<file path="config.mk">
export PLATFORM = ihp-sg13g2
export DESIGN_NAME = ser_tx
export DESIGN_NICKNAME = d
export VERILOG_FILES = /design/src/rtl/ser_tx_pkg.sv /design/src/rtl/ser_tx_baud.sv /design/src/rtl/ser_tx.sv
export SDC_FILE = /design/constraint.sdc
export NUM_CORES = 1
export LEC_CHECK = 0
export BUFFER_PORTS_ARGS = -buffer_cell sg13g2_buf_2
export CORE_AREA = 18 18 82 85
export DETAILED_ROUTE_END_ITERATION = 8
export DIE_AREA = 0 0 100 103
export MAX_ROUTING_LAYER = Metal4
export PLACE_DENSITY = 0.71
export SLEW_MARGIN = 20
export SYNTH_ARGS = -nofsm -noshare
export SYNTH_HDL_FRONTEND = slang
export SYNTH_HIERARCHICAL = 1
export SYNTH_SLANG_ARGS = --single-unit
</file>
<file path="constraint.sdc">
create_clock -name CLK -period 3.2 [get_ports CLK]
set_input_delay 0.64 -clock CLK [delete_from_list [all_inputs] [get_ports CLK]]
set_output_delay 0.64 -clock CLK [all_outputs]
set_load 0.1 [all_outputs]
</file>
<file path="src/rtl/ser_tx_pkg.sv">
// Shared definitions for the ser_tx serial transmitter: FSM state
// encoding and the counter-width helper used by the top and the baud counter.
package ser_tx_pkg;

  typedef enum logic [2:0] {
    ST_IDLE   = 3'd0,
    ST_START  = 3'd1,
    ST_DATA   = 3'd2,
    ST_PARITY = 3'd3,
    ST_STOP   = 3'd4
  } state_t;

  // Number of bits needed to hold values 0..value-1, never less than 1.
  function automatic int clog2_w(input int value);
    int w;
    w = 1;
    for (int i = 1; i < 31; i++) begin
      if ((32'sd1 << i) < value) begin
        w = i + 1;
      end
    end
    return w;
  endfunction

endpackage

</file>
<file path="src/rtl/ser_tx_baud.sv">
// Bit-period timer for ser_tx: counts 0..DIV-1 and flags the last cycle of
// each serial bit. CLR restarts the period so a new frame starts aligned.
module ser_tx_baud
  import ser_tx_pkg::*;
#(
  parameter int DIV = 4
) (
  input  logic CLK,
  input  logic RESET,
  input  logic CLR,
  output logic TICK
);

  localparam int CW = clog2_w(DIV);
  localparam logic [CW-1:0] LAST = CW'(DIV - 1);

  logic [CW-1:0] cnt_r;

  // Terminal count marks the final cycle of a bit period (every cycle when DIV=1).
  assign TICK = (cnt_r == LAST);

  // Cycle counter: restart on CLR or after the terminal count, otherwise advance.
  always_ff @(posedge CLK or negedge RESET) begin
    if (!RESET) begin
      cnt_r <= '0;
    end else if (CLR || TICK) begin
      cnt_r <= '0;
    end else begin
      cnt_r <= cnt_r + CW'(1);
    end
  end

endmodule

</file>
<file path="src/rtl/ser_tx.sv">
// UART-style parallel-to-serial transmitter. Accepts a WIDTH-bit word over
// valid/ready and sends start, LSB-first data, optional even parity and stop,
// each held DIV cycles. All outputs come straight from flops.
module ser_tx
  import ser_tx_pkg::*;
#(
  parameter int WIDTH     = 8,
  parameter int DIV       = 4,
  parameter bit PARITY_EN = 1'b0
) (
  input  logic             CLK,
  input  logic             RESET,
  input  logic [WIDTH-1:0] DIN,
  input  logic             DIN_VALID,
  output logic             DIN_READY,
  output logic             SOUT,
  output logic             BUSY
);

  localparam int BW = clog2_w(WIDTH + 1);
  localparam logic [BW-1:0] LAST_BIT = BW'(WIDTH - 1);

  state_t           state_r;
  logic [WIDTH-1:0] sreg_r;
  logic [WIDTH-1:0] sreg_shift_s;
  logic             par_r;
  logic [BW-1:0]    bit_cnt_r;
  logic             sout_r;
  logic             busy_r;
  logic             ready_r;
  logic             accept_s;
  logic             tick_s;

  // ready_r mirrors state_r==ST_IDLE, so accept needs no state decode.
  assign accept_s     = DIN_VALID & ready_r;
  assign sreg_shift_s = sreg_r >> 1;

  assign DIN_READY = ready_r;
  assign SOUT      = sout_r;
  assign BUSY      = busy_r;

  ser_tx_baud #(
    .DIV (DIV)
  ) u_baud (
    .CLK   (CLK),
    .RESET (RESET),
    .CLR   (accept_s),
    .TICK  (tick_s)
  );

  // Frame sequencer: next state and next line level are decided together so SOUT is a plain flop.
  always_ff @(posedge CLK or negedge RESET) begin
    if (!RESET) begin
      state_r   <= ST_IDLE;
      sreg_r    <= '0;
      par_r     <= 1'b0;
      bit_cnt_r <= '0;
      sout_r    <= 1'b1;
      busy_r    <= 1'b0;
      ready_r   <= 1'b1;
    end else begin
      case (state_r)
        ST_IDLE: begin
          if (accept_s) begin
            sreg_r    <= DIN;
            par_r     <= ^DIN;
            bit_cnt_r <= '0;
            state_r   <= ST_START;
            sout_r    <= 1'b0;
            busy_r    <= 1'b1;
            ready_r   <= 1'b0;
          end else begin
            sout_r  <= 1'b1;
            busy_r  <= 1'b0;
            ready_r <= 1'b1;
          end
        end
        ST_START: begin
          if (tick_s) begin
            state_r <= ST_DATA;
            sout_r  <= sreg_r[0];
          end
        end
        ST_DATA: begin
          if (tick_s) begin
            if (bit_cnt_r == LAST_BIT) begin
              if (PARITY_EN) begin
                state_r <= ST_PARITY;
                sout_r  <= par_r;
              end else begin
                state_r <= ST_STOP;
                sout_r  <= 1'b1;
              end
            end else begin
              sreg_r    <= sreg_shift_s;
              bit_cnt_r <= bit_cnt_r + BW'(1);
              sout_r    <= sreg_shift_s[0];
            end
          end
        end
        ST_PARITY: begin
          if (tick_s) begin
            state_r <= ST_STOP;
            sout_r  <= 1'b1;
          end
        end
        ST_STOP: begin
          if (tick_s) begin
            state_r <= ST_IDLE;
            sout_r  <= 1'b1;
            busy_r  <= 1'b0;
            ready_r <= 1'b1;
          end
        end
        default: begin
          state_r <= ST_IDLE;
          sout_r  <= 1'b1;
          busy_r  <= 1'b0;
          ready_r <= 1'b1;
        end
      endcase
    end
  end

endmodule
</file>
Word level (Yosys, flattened, before mapping)
Cells that the tools add are included.
{ "word_totals": {"register_bits": 20, "output_inout_bits": 3, "inputBits": 11} }
{ "op_classes": {"n_eq_ne": 14, "addsub": 2, "n_reduce_logical": 9, "mux": 26, "bitwise_logic": 2} }
{ "op_table": {"columns": ["cell", "count"], "rows": [
  ["two-way mux 8 bit", 3],
  ["two-way mux 3 bit", 6],
  ["one-hot mux 8 bit (2 select lines)", 1],
  ["one-hot mux 3 bit (5 select lines)", 1],
  ["two-way mux 4 bit", 3],
  ["!= test 2 x 1 -> 1 bit (second input constant)", 6],
  ["one-hot mux 4 bit (2 select lines)", 1],
  ["two-way mux 1 bit", 7],
  ["== test 3 x 2 -> 1 bit (second input constant)", 2],
  ["one-hot mux 1 bit (3 select lines)", 2],
  ["AND reduction 6 bit", 1],
  ["adder 4 x 1 -> 4 bit (second input constant)", 1],
  ["== test 4 x 3 -> 1 bit (second input constant)", 1],
  ["!= test 2 bit (second input constant)", 2],
  ["one-hot mux 1 bit (4 select lines)", 1],
  ["AND reduction 4 bit", 1],
  ["== test 3 x 1 -> 1 bit (second input constant)", 1],
  ["== test 3 bit (second input constant)", 1],
  ["logical NOT 3 bit", 1],
  ["AND reduction 3 bit", 1],
  ["OR reduction 3 bit", 1],
  ["adder 2 x 1 -> 2 bit (second input constant)", 1],
  ["== test 2 bit (second input constant)", 1],
  ["two-way mux 2 bit", 1],
  ["6 further kinds", 6]
]} }

Depth between registers and ports, before layout
Gate-level depths: netlist (run 1).
{ "depth": {"ltp_word": 4, "depth_mapped": 6} }

Modules after synthesis
The synthesis (run 1) kept the hierarchy.
{ "modules_own_cells": {"columns": ["mod", "area_each_um2", "seq_area_each_um2", "cells_each", "n_inst"], "rows": [
  ["ser_tx", 1788.8, 881.8, 98, 1],
  ["ser_tx_baud", 136.1, 98.0, 6, 1]
]} }

Worst setup path before layout (run 1)
Ideal clock, no wire load.
{ "synth_timing": {"kind": "input port to flip-flop", "from": "input port DIN_VALID", "to": "register bit_cnt_r[0]", "t_arrival_ns": 1.187, "setup_slack_ns": 1.891, "cell_stages": 5, "path_cell_list": "nand2b_1 > inv_2 > a21o_1 > and2_1 > mux2_1"} }
{ "synth_via": {"elab_chain_len": 3} }
{ "synth_lines": {"columns": ["element", "line", "rtl"], "rows": [
  ["from (decl)", "ser_tx.sv:14", "input logic DIN_VALID,"],
  ["bitwise AND 1 bit", "ser_tx.sv:35", "assign accept_s = DIN_VALID & ready_r;"],
  ["named net accept_s", "ser_tx.sv:31", "logic accept_s;"],
  ["!= test 2 x 1 -> 1 bit (no line)", null, null],
  ["AND reduction 4 bit (no line)", null, null],
  ["to (signal assigned)", "ser_tx.sv:96", "bit_cnt_r <= bit_cnt_r + BW'(1);"],
  ["to (decl)", "ser_tx.sv:27", "logic [BW-1:0] bit_cnt_r;"]
]} }
The timed path passes the listed nets, and every way through them passes these cells.
A chain may end at the register's enable or synchronous reset.

Worst setup path in the final report (run 1)
{ "layout_timing": {"from": "register u_baud.cnt_r[0]", "to": "register sreg_r[6]"} }
{ "layout_via": {"elab_chain_len": 3} }
{ "layout_lines": {"columns": ["element", "line", "rtl"], "rows": [
  ["from (decl)", "ser_tx_baud.sv:17", "logic [CW-1:0] cnt_r;"],
  ["from (signal assigned)", "ser_tx_baud.sv:29", "cnt_r <= cnt_r + CW'(1);"],
  ["== test 2 bit", "ser_tx_baud.sv:20", "assign TICK = (cnt_r == LAST);"],
  ["named net tick_s", "ser_tx.sv:32", "logic tick_s;"],
  ["!= test 2 x 1 -> 1 bit (no line)", null, null],
  ["AND reduction 4 bit (no line)", null, null],
  ["to (signal assigned)", "ser_tx.sv:95", "sreg_r <= sreg_shift_s;"],
  ["to (decl)", "ser_tx.sv:24", "logic [WIDTH-1:0] sreg_r;"]
]} }
The timed path passes the listed nets, and every way through them passes these cells.

==> results.sh, run 1 <==
export IMPL_drv_slew=0
export IMPL_grt_use_total_pct=5.82
export IMPL_grt_setup_unrepaired="false"
export IMPL_max_stage_delay_ns=0.44
export IMPL_topRoutingLayerUsed="Metal4"
export IMPL_start_util_pct=47.3
export IMPL_drc_errors=0
export IMPL_fin_crit_ns=1.42
export IMPL_syn_nets=115
export IMPL_crit_start="u_baud/cnt_r[0]"
export IMPL_core_area_sq_um=4070
export IMPL_synth_top_cell_area_share_pct=50.9
export IMPL_cp_max_fo=8
export IMPL_path_class="reg2reg"
export IMPL_synthTopCellsByArea="dfrbpq_1, mux2_1, o21ai_1"
export IMPL_tightest_slew_ns=0.545
export IMPL_cts_hold_buf=0
export IMPL_fin_crit_sh_pct=44.3
export IMPL_die_w_um=100
export IMPL_slew_headroom_pct=78.3
export IMPL_crit_family="compound AO/OA/AOI/OAI gates"
export IMPL_critPathLaunchType="flop"
export IMPL_hpwl_um=2100
export IMPL_die_height_um=103
export IMPL_netlist_instances=104
export IMPL_clock_latency_ns=0.19
export IMPL_vias_per_cell=6.32
export IMPL_antenna_found_initial=0
export IMPL_rr_startpoint="u_baud/cnt_r[0]"
export IMPL_cap_viol_max_count=0
export IMPL_cts_buffers=5
export IMPL_io_buffers=13
export IMPL_diodes=0
export IMPL_cp_buffers_inverters=0
export IMPL_endpoint_kind="flop"
export IMPL_max_clock_freq_ghz=0.705
export IMPL_fin_hold_ws_ns=0.288
export IMPL_root_buffer="buf_2"
export IMPL_fp_dieArea_sq_um=10300
export IMPL_cts_tree="done"
export IMPL_via_count=777
export IMPL_setup_viol=0
export IMPL_synth_area_sq_um=1930
export IMPL_grt_pass1_vias=840
export IMPL_cts_buffer_depth=2
export IMPL_antenna_left=0
export IMPL_leakage_nw=133
export IMPL_critical_path_cell_chain="and2_1 -> and2_1 -> nand2_1 -> o21ai_1 -> mux2_1"
export IMPL_wirelength_um=2780
export IMPL_cts_repair_resized=0
export IMPL_synth_flop_cell="dfrbpq_1"
export IMPL_gp_congestion=0.561
export IMPL_power_mw=0.962
export IMPL_drive_gt1_share_pct=19.5
export IMPL_ys_seq_area_share_pct=50.9
export IMPL_area_growth_pct=5.94
export IMPL_peakVddDrop_mv=3.10
export IMPL_htreeDepth=2
export IMPL_syn_avg_cell_area_sq_um=18.5
export IMPL_nets=136
export IMPL_grt_pass1_wl_um=4720
export IMPL_dpl_cell_area_sq_um=1990
export IMPL_synth_top_area_cell="dfrbpq_1"
export IMPL_drv_fanout=0
export IMPL_dr_first_iter_drc_count=99
export IMPL_cts_post_setup_buffers_inserted=0
export IMPL_wl_metal2_um=1410
export IMPL_cp_required_ns=3.28
export IMPL_ys_ff_latch=20
export IMPL_num_io_pins=14
export IMPL_finClkSkew_ns=0.00376
export IMPL_min_from="u_baud/cnt_r[0]"
export IMPL_clk_pin_slew_worst_paths_ns=0.05
export IMPL_grt_ovfl_total=0
export IMPL_finalSetupTns_ns=0
export IMPL_power_density_nw_per_um2=472
export IMPL_stdcell_area_sq_um=2040
export IMPL_wl_metal3_um=1300
export IMPL_hold_viol=0
export IMPL_yosysWarnings=4
export IMPL_drt_pre_antenna_iters=4
export IMPL_cpMostUsedCell="and2_1"
export IMPL_hp_class="reg2reg"
export IMPL_synth_distinct_cells=26
export IMPL_status="finished clean"
export IMPL_crit_slowest_cell="o21ai_1"
export IMPL_cts_sinks=20
export IMPL_n_tap_cell=0
export IMPL_arrival_ns=1.50
export IMPL_row_count=17
export IMPL_grt_max_degree=9
export IMPL_wl_metal4_um=80
export IMPL_avgRoutedWirePerCell_um=22.6
==> placed cells by master (no fill, tap or decap), types with 3 or more instances in the layout <==
cell type and count:
inv_1 9, nand2_1 7, buf_2 18, mux2_1 15, a22oi_1 4, nor2_1 5
o21ai_1 11, and2_1 4, buf_1 4, nand4_1 3, dfrbpq_1 20, a21o_1 3
a21oi_1 4
==> where the power goes <==
group	switching (mW)	internal [mW]
registers	0.0517	0.496
logic	0.184	0.149
clock network	0.0504	0.0310
==> metal layers <==
layer | up-vias | global-route usage (%)
Metal1 | 411 | -
Metal2 | 348 | 10.3
Metal3 | 18 | 6.78
Metal4 | 0 | 0.184
Metal5 | - | -
==> kinds of logic (layout without fill, tap and decap cells) <==
family          count (synthesis)  after routing  synth area share (%)
simple gates                   32             32                  15.2
compound gates                 23             23                  12.1
flops                          20             20                  50.9
mux                            15             15                  14.1
buf+inv                        13             32                  6.98
xor+xnor                        1              1                 0.754
==> synthesized netlist by cell type (2+ instances only) <==
master / number
dfrbpq_1: 20
mux2_1: 15
o21ai_1: 11
inv_1: 9
nand2_1: 7
nor2_1: 5
a21oi_1: 4
a22oi_1: 4
and2_1: 4
a21o_1: 3
nand4_1: 3
nand2_2: 2
nand2b_1: 2
nand3_1: 2
or2_1: 2
==> sequential cells by signal, indices dropped and copies added, names as in the netlist <==
name and flops:
sreg_r 8, DIN_READY 1, SOUT 1, bit_cnt_r 4, u_baud/cnt_r 2, BUSY 1
state_r 3
==> path summary, 6_finish.rpt <==
check / depth (start not counted) / to / slack (ns)
worst max-delay path: 5 / sreg_r[6] / 1.78
worst min-delay path: 1 / u_baud/cnt_r[0] / 0.29
worst max register to register: 5 / sreg_r[6] / 1.78
worst min register to register: 1 / u_baud/cnt_r[0] / 0.29
max in group asynchronous: 2 / state_r[2] / 2.25
min in group asynchronous: 1 / bit_cnt_r[3] / 0.66
==> metrics by stage <==
stage | util (%) | setup slack, ns | cells
finish | 50.1 | 1.78 | 123
global placement | 49.0 | 1.69 | 118
floorplan | - | 1.89 | 104
global route | 50.1 | 1.66 | 123
detailed placement | 49.0 | 1.64 | 118
CTS | 50.1 | 1.77 | 123
==> final cells by class <==
class                      instances  area (sq um)
multi-input combinational         71           811
fill                             245          2030
timing repair buffer              17           147
inverter                          10          56.2
clock buffer                       5          45.4
sequential                        20           980
No activity file was read; power rests on OpenSTA's default activity.
==> run 2, diff against run 1 <==
--- a/config.mk
+++ b/config.mk
@@ -10,7 +10,7 @@
 export DETAILED_ROUTE_END_ITERATION = 8
 export DIE_AREA = 0 0 100 103
 export MAX_ROUTING_LAYER = Metal4
-export PLACE_DENSITY = 0.71
+export PLACE_DENSITY = 0.74
 export SLEW_MARGIN = 20
 export SYNTH_ARGS = -nofsm -noshare
 export SYNTH_HDL_FRONTEND = slang
==> constraint.sdc (replaced) <==
create_clock -name CLK -period 1.2 [get_ports CLK]
set_input_delay 0.24 -clock CLK [delete_from_list [all_inputs] [get_ports CLK]]
set_output_delay 0.24 -clock CLK [all_outputs]
set_load 0.1 [all_outputs]
==> run 2 against run 1 <==
Effect of this change:
- register-to-register slack worse by 1.7 ns
- worst hold slack worse by 0.042 ns
- count of clock-buffer cells in the layout stayed put
- critical path type unchanged
- largest cell class unchanged
==> results.sh, run 2 (synthesis gave the netlist of run 1 again) <==
export IMPL_status="finished clean"
export IMPL_drive_gt1_share_pct=20.8
export IMPL_grt_pass1_wl_um=5100
export IMPL_finClkSkew_ns=0.00686
export IMPL_switchingPower_mw=0.794
export IMPL_cts_sinks=20
export IMPL_setup_viol=0
export IMPL_drt_pre_antenna_iters=4
export IMPL_slew_headroom_pct=90.8
export IMPL_clk_pin_slew_worst_paths_ns=0.06
export IMPL_cts_buffer_depth=2
export IMPL_die_height_um=103
export IMPL_arrival_ns=1.17
export IMPL_pwr_share_seq_pct=55.3
export IMPL_clock_latency_ns=0.18
export IMPL_drv_fanout=0
export IMPL_tightest_slew_ns=0.230
export IMPL_critPathLaunchType="flop"
export IMPL_gp_congestion=0.561
export IMPL_avgRoutedWirePerCell_um=23.7
export IMPL_crit_start="state_r[1]"
export IMPL_cp_max_fo=6
export IMPL_area_growth_pct=9.61
export IMPL_core_area_sq_um=4070
export IMPL_wirelength_um=3080
export IMPL_drc_errors=0
export IMPL_cap_viol_max_count=0
export IMPL_wl_metal4_um=111
export IMPL_num_io_pins=14
export IMPL_power_density_nw_per_um2=1250
export IMPL_p_comb_share_pct=36.6
export IMPL_start_util_pct=47.3
export IMPL_htreeDepth=2
export IMPL_leakage_nw=133
export IMPL_n_tap_cell=0
export IMPL_multi_input_area_sq_um=811
export IMPL_intPower_mw=1.84
export IMPL_fin_crit_sh_pct=91.1
export IMPL_wl_metal3_um=1300
export IMPL_fp_dieArea_sq_um=10300
export IMPL_fillers=233
export IMPL_min_from="DIN[7]"
export IMPL_row_count=17
export IMPL_antenna_left=0
export IMPL_top_regs="sreg_r (8), bit_cnt_r (4), state_r (3)"
export IMPL_diodes=0
export IMPL_root_buffer="buf_2"
export IMPL_regArea_sq_um=980
export IMPL_fin_crit_ns=1.09
export IMPL_p_clk_share_pct=8.1
export IMPL_die_w_um=100
export IMPL_grt_setup_unrepaired="false"
export IMPL_cp_required_ns=1.27
export IMPL_path_class="reg2reg"
export IMPL_regMostFlops="sreg_r"
export IMPL_hpwl_um=2380
export IMPL_via_count=828
export IMPL_cts_buffers=5
export IMPL_power_switching_share_pct=30.1
export IMPL_rr_startpoint="state_r[1]"
export IMPL_wl_metal2_um=1670
export IMPL_grt_ovfl_total=0
export IMPL_power_mw=2.64
export IMPL_grt_max_degree=9
export IMPL_grt_pass1_vias=829
export IMPL_drv_slew=0
export IMPL_hp_class="in2reg"
export IMPL_largest_reg_flops=8
export IMPL_io_buffers=13
export IMPL_dr_first_iter_drc_count=78
export IMPL_peakVddDrop_mv=5.87
export IMPL_antenna_found_initial=0
export IMPL_hold_viol=0
export IMPL_grt_use_total_pct=6.42
export IMPL_nets=143
export IMPL_mostFrequentLayoutCells="dfrbpq_1, buf_2, mux2_1"
export IMPL_vias_per_cell=6.37
export IMPL_cts_tree="done"
export IMPL_max_clock_freq_ghz=0.915
export IMPL_endpoint_kind="flop"
export IMPL_fin_util_pct=51.8
[run 2: cell count changes in the layout (fill, tap and decap cells not counted), sizes merged]
cell  before  now
buf       22   29
[run 2: repair_timing]
action,4_1_cts,5_1_grt
pin swaps,1,0
endpoints found under the setup margin,7,2
gates resized for setup,0,1
hold buffers,0,0
setup buffers,1,0
[run 2: final timing paths]
kind	cells past startpoint	slack, ns	to
max in group asynchronous	2	0.63	sreg_r[5]
min in group asynchronous	1	0.27	DIN_READY
max	6	0.11	bit_cnt_r[0]
max reg2reg	6	0.11	bit_cnt_r[0]
min reg2reg	2	0.32	bit_cnt_r[3]
min	3	0.25	sreg_r[7]
[run 2: final cells by class]
| class | count | share of cell area [%] |
|---|---|---|
| Sequential cell | 20 | 46.4 |
| Multi-Input combinational cell | 71 | 38.4 |
| Clock buffer | 5 | 2.15 |
| Timing Repair Buffer | 24 | 10.3 |
| Inverter | 10 | 2.67 |
[run 2: power groups by stage]
stage	Sequential, mW	Combinational, mW	Clock [mW]
6_report	1.46	0.965	0.214
4_1_cts	1.46	0.960	0.221
3_3_place_gp	1.47	0.900	0
3_5_place_dp	1.48	0.932	0
5_1_grt	1.49	1.05	0.249
2_1_floorplan	1.48	0.789	0
[run 2: per-stage QoR]
step / instance area [sq um] / setup slack (ns) / TNS, ns / cells / hold WS, ns
floorplan: 1930 / 0.186 / 0 / 104 / 0.254
global placement: 2040 / 0.0141 / 0 / 124 / 0.292
detailed placement: 2040 / -0.0782 / -0.485 / 124 / 0.300
CTS: 2110 / 0.0674 / 0 / 130 / 0.237
global route: 2110 / 0.0170 / 0 / 130 / 0.226
finish: 2110 / 0.107 / 0 / 130 / 0.246
[run 2: critical path, cell delays in order (launching register included)]
cell and delay, ns:
dfrbpq_1 0.21, buf_2 0.12, buf_1 0.12, inv_1 0.08
a21o_1 0.14, and2_1 0.15, mux2_1 0.17
[run 2: routing by layer]
metal	share of wire (%)	global-route usage (%)
Metal5	0	-
Metal4	3.6	0
Metal3	42	6.85
Metal2	54	12.3
==> run 3, diff against run 2 <==
==> constraint.sdc (replaced) <==
create_clock -name CLK -period 1.2 [get_ports CLK]
set_input_delay 0 -clock CLK [delete_from_list [all_inputs] [get_ports CLK]]
set_output_delay 0 -clock CLK [all_outputs]
set_load 0.1 [all_outputs]
==> run 3 against run 2 <==
Effect of this change:
- clock power is 2% higher
- register-to-register slack better by 0.03 ns
- via count down 3.1%
- flip-flop and latch count stayed put
- critical endpoint is now sreg_r[5]
- largest power group unchanged
==> results.sh, run 3 (synthesis gave the netlist of run 1 again) <==
export IMPL_status="finished clean"
export IMPL_clock_latency_ns=0.19
export IMPL_dp_cells=122
export IMPL_cp_max_fo=8
export IMPL_critPathLaunchType="flop"
export IMPL_leakage_nw=132
export IMPL_dpl_cell_area_sq_um=2020
export IMPL_power_density_nw_per_um2=1250
export IMPL_die_w_um=100
export IMPL_regArea_sq_um=980
export IMPL_tightest_slew_ns=0.225
export IMPL_grt_setup_unrepaired="false"
export IMPL_grt_ovfl_total=0
export IMPL_hold_viol=0
export IMPL_wl_metal3_um=1260
export IMPL_fillers=239
export IMPL_vias_per_cell=6.22
export IMPL_peakVddDrop_mv=8.61
export IMPL_drv_slew=0
export IMPL_setup_viol=0
export IMPL_stdcell_count=129
export IMPL_finClkSkew_ns=0.00397
export IMPL_wl_metal4_um=139
export IMPL_mostFrequentLayoutCells="dfrbpq_1, buf_2, mux2_1"
export IMPL_clk_pin_slew_worst_paths_ns=0.06
export IMPL_cts_tree="done"
export IMPL_dr_first_iter_drc_count=78
export IMPL_max_clock_freq_ghz=0.937
export IMPL_die_height_um=103
export IMPL_htreeDepth=2
export IMPL_via_count=802
export IMPL_fin_util_pct=51.8
export IMPL_io_buffers=13
export IMPL_n_tap_cell=0
export IMPL_hpwl_um=2350
export IMPL_start_util_pct=47.3
export IMPL_root_buffer="buf_2"
export IMPL_antenna_left=0
export IMPL_cts_repair_resized=0
export IMPL_wirelength_um=3040
export IMPL_slew_headroom_pct=91.0
export IMPL_top_regs="sreg_r (8), bit_cnt_r (4), state_r (3)"
export IMPL_nets=142
export IMPL_cap_viol_max_count=0
export IMPL_final_common_cell="dfrbpq_1"
export IMPL_diodes=0
export IMPL_fp_dieArea_sq_um=10300
export IMPL_num_io_pins=14
export IMPL_antenna_found_initial=0
export IMPL_cts_buffer_depth=2
export IMPL_drt_pre_antenna_iters=4
export IMPL_grt_pass1_vias=836
export IMPL_hp_class="in2async"
export IMPL_stdcell_area_sq_um=2110
export IMPL_row_count=17
export IMPL_gp_congestion=0.560
export IMPL_regMostFlops="sreg_r"
export IMPL_fin_crit_sh_pct=89.0
export IMPL_arrival_ns=1.15
export IMPL_grt_use_total_pct=6.48
export IMPL_cts_buffers=5
export IMPL_endpoint_kind="flop"
export IMPL_drc_errors=0
export IMPL_grt_pass1_wl_um=5220
export IMPL_drive_gt1_share_pct=19.4
export IMPL_grt_max_degree=9
export IMPL_wl_metal2_um=1630
export IMPL_fin_ws_ns=0.132
export IMPL_cts_sinks=20
export IMPL_core_area_sq_um=4070
export IMPL_fin_crit_ns=1.07
export IMPL_largest_reg_flops=8
export IMPL_cp_required_ns=1.28
export IMPL_area_growth_pct=9.52
export IMPL_drv_fanout=0
export IMPL_place_ws_ns=-0.0943
export IMPL_avgRoutedWirePerCell_um=23.5
export IMPL_path_class="reg2reg"
export IMPL_multi_input_area_sq_um=811
==> run 3: cell types whose count changed in the layout (fill, tap and decap cells not counted), sizes merged <==
cell / before / now
dlygate4sd3: 0 / 1
buf: 29 / 27
==> run 3: where the power goes <==
part / switching [mW] / total (mW) / internal, mW
registers: 0.141 / 1.46 / 1.32
logic: 0.515 / 0.947 / 0.432
clock network: 0.136 / 0.219 / 0.0829
==> run 3: what timing repair did <==
action                                 in CTS  in global routing
setup endpoints to repair                   7                  0
setup buffers                               1                  0
endpoints found under the hold margin       1                  0
hold buffers                                1                  0
==> run 3: final cells by class <==
type                            count  share of cell area (%)
Clock buffer                        5                    2.15
Inverter                           10                    2.67
Multi-Input combinational cell     71                    38.5
Sequential cell                    20                    46.5
Timing Repair Buffer               23                    10.2
==> run 3: routing by layer <==
layer	part of all wire [%]	track usage, %
Metal5	0	-
Metal4	4.6	0.415
Metal3	42	6.74
Metal2	54	12.2
==> run 3: through the flow <==
stage	setup TNS [ns]	power [mW]	hold slack (ns)
final	0	2.63	0.0588
after global routing	0	2.79	0.0513
after CTS	0	2.64	0.0609
after detailed placement	-0.591	2.40	0.196
after global placement	-0.156	2.36	0.199
after floorplan	0	2.27	0.0970
==> run 3: path summary, 6_finish.rpt <==
path,cells after the start,slack (ns),from,endpoint
worst max-delay path,5,0.13,state_r[2],sreg_r[5]
worst max register to register,5,0.13,state_r[2],sreg_r[5]
min in group CLK,3,0.09,DIN[2],sreg_r[2]
max in group asynchronous,2,0.86,RESET,sreg_r[3]
worst min-delay path,1,0.06,RESET,BUSY
worst min register to register,1,0.29,u_baud/cnt_r[0],u_baud/cnt_r[0]
==> run 3: critical path: stages (launching register included) <==
cell,delay [ns]
dfrbpq_1,0.26
nor2_2,0.10
buf_1,0.14
nand2_2,0.17
mux2_1,0.17
mux2_1,0.12
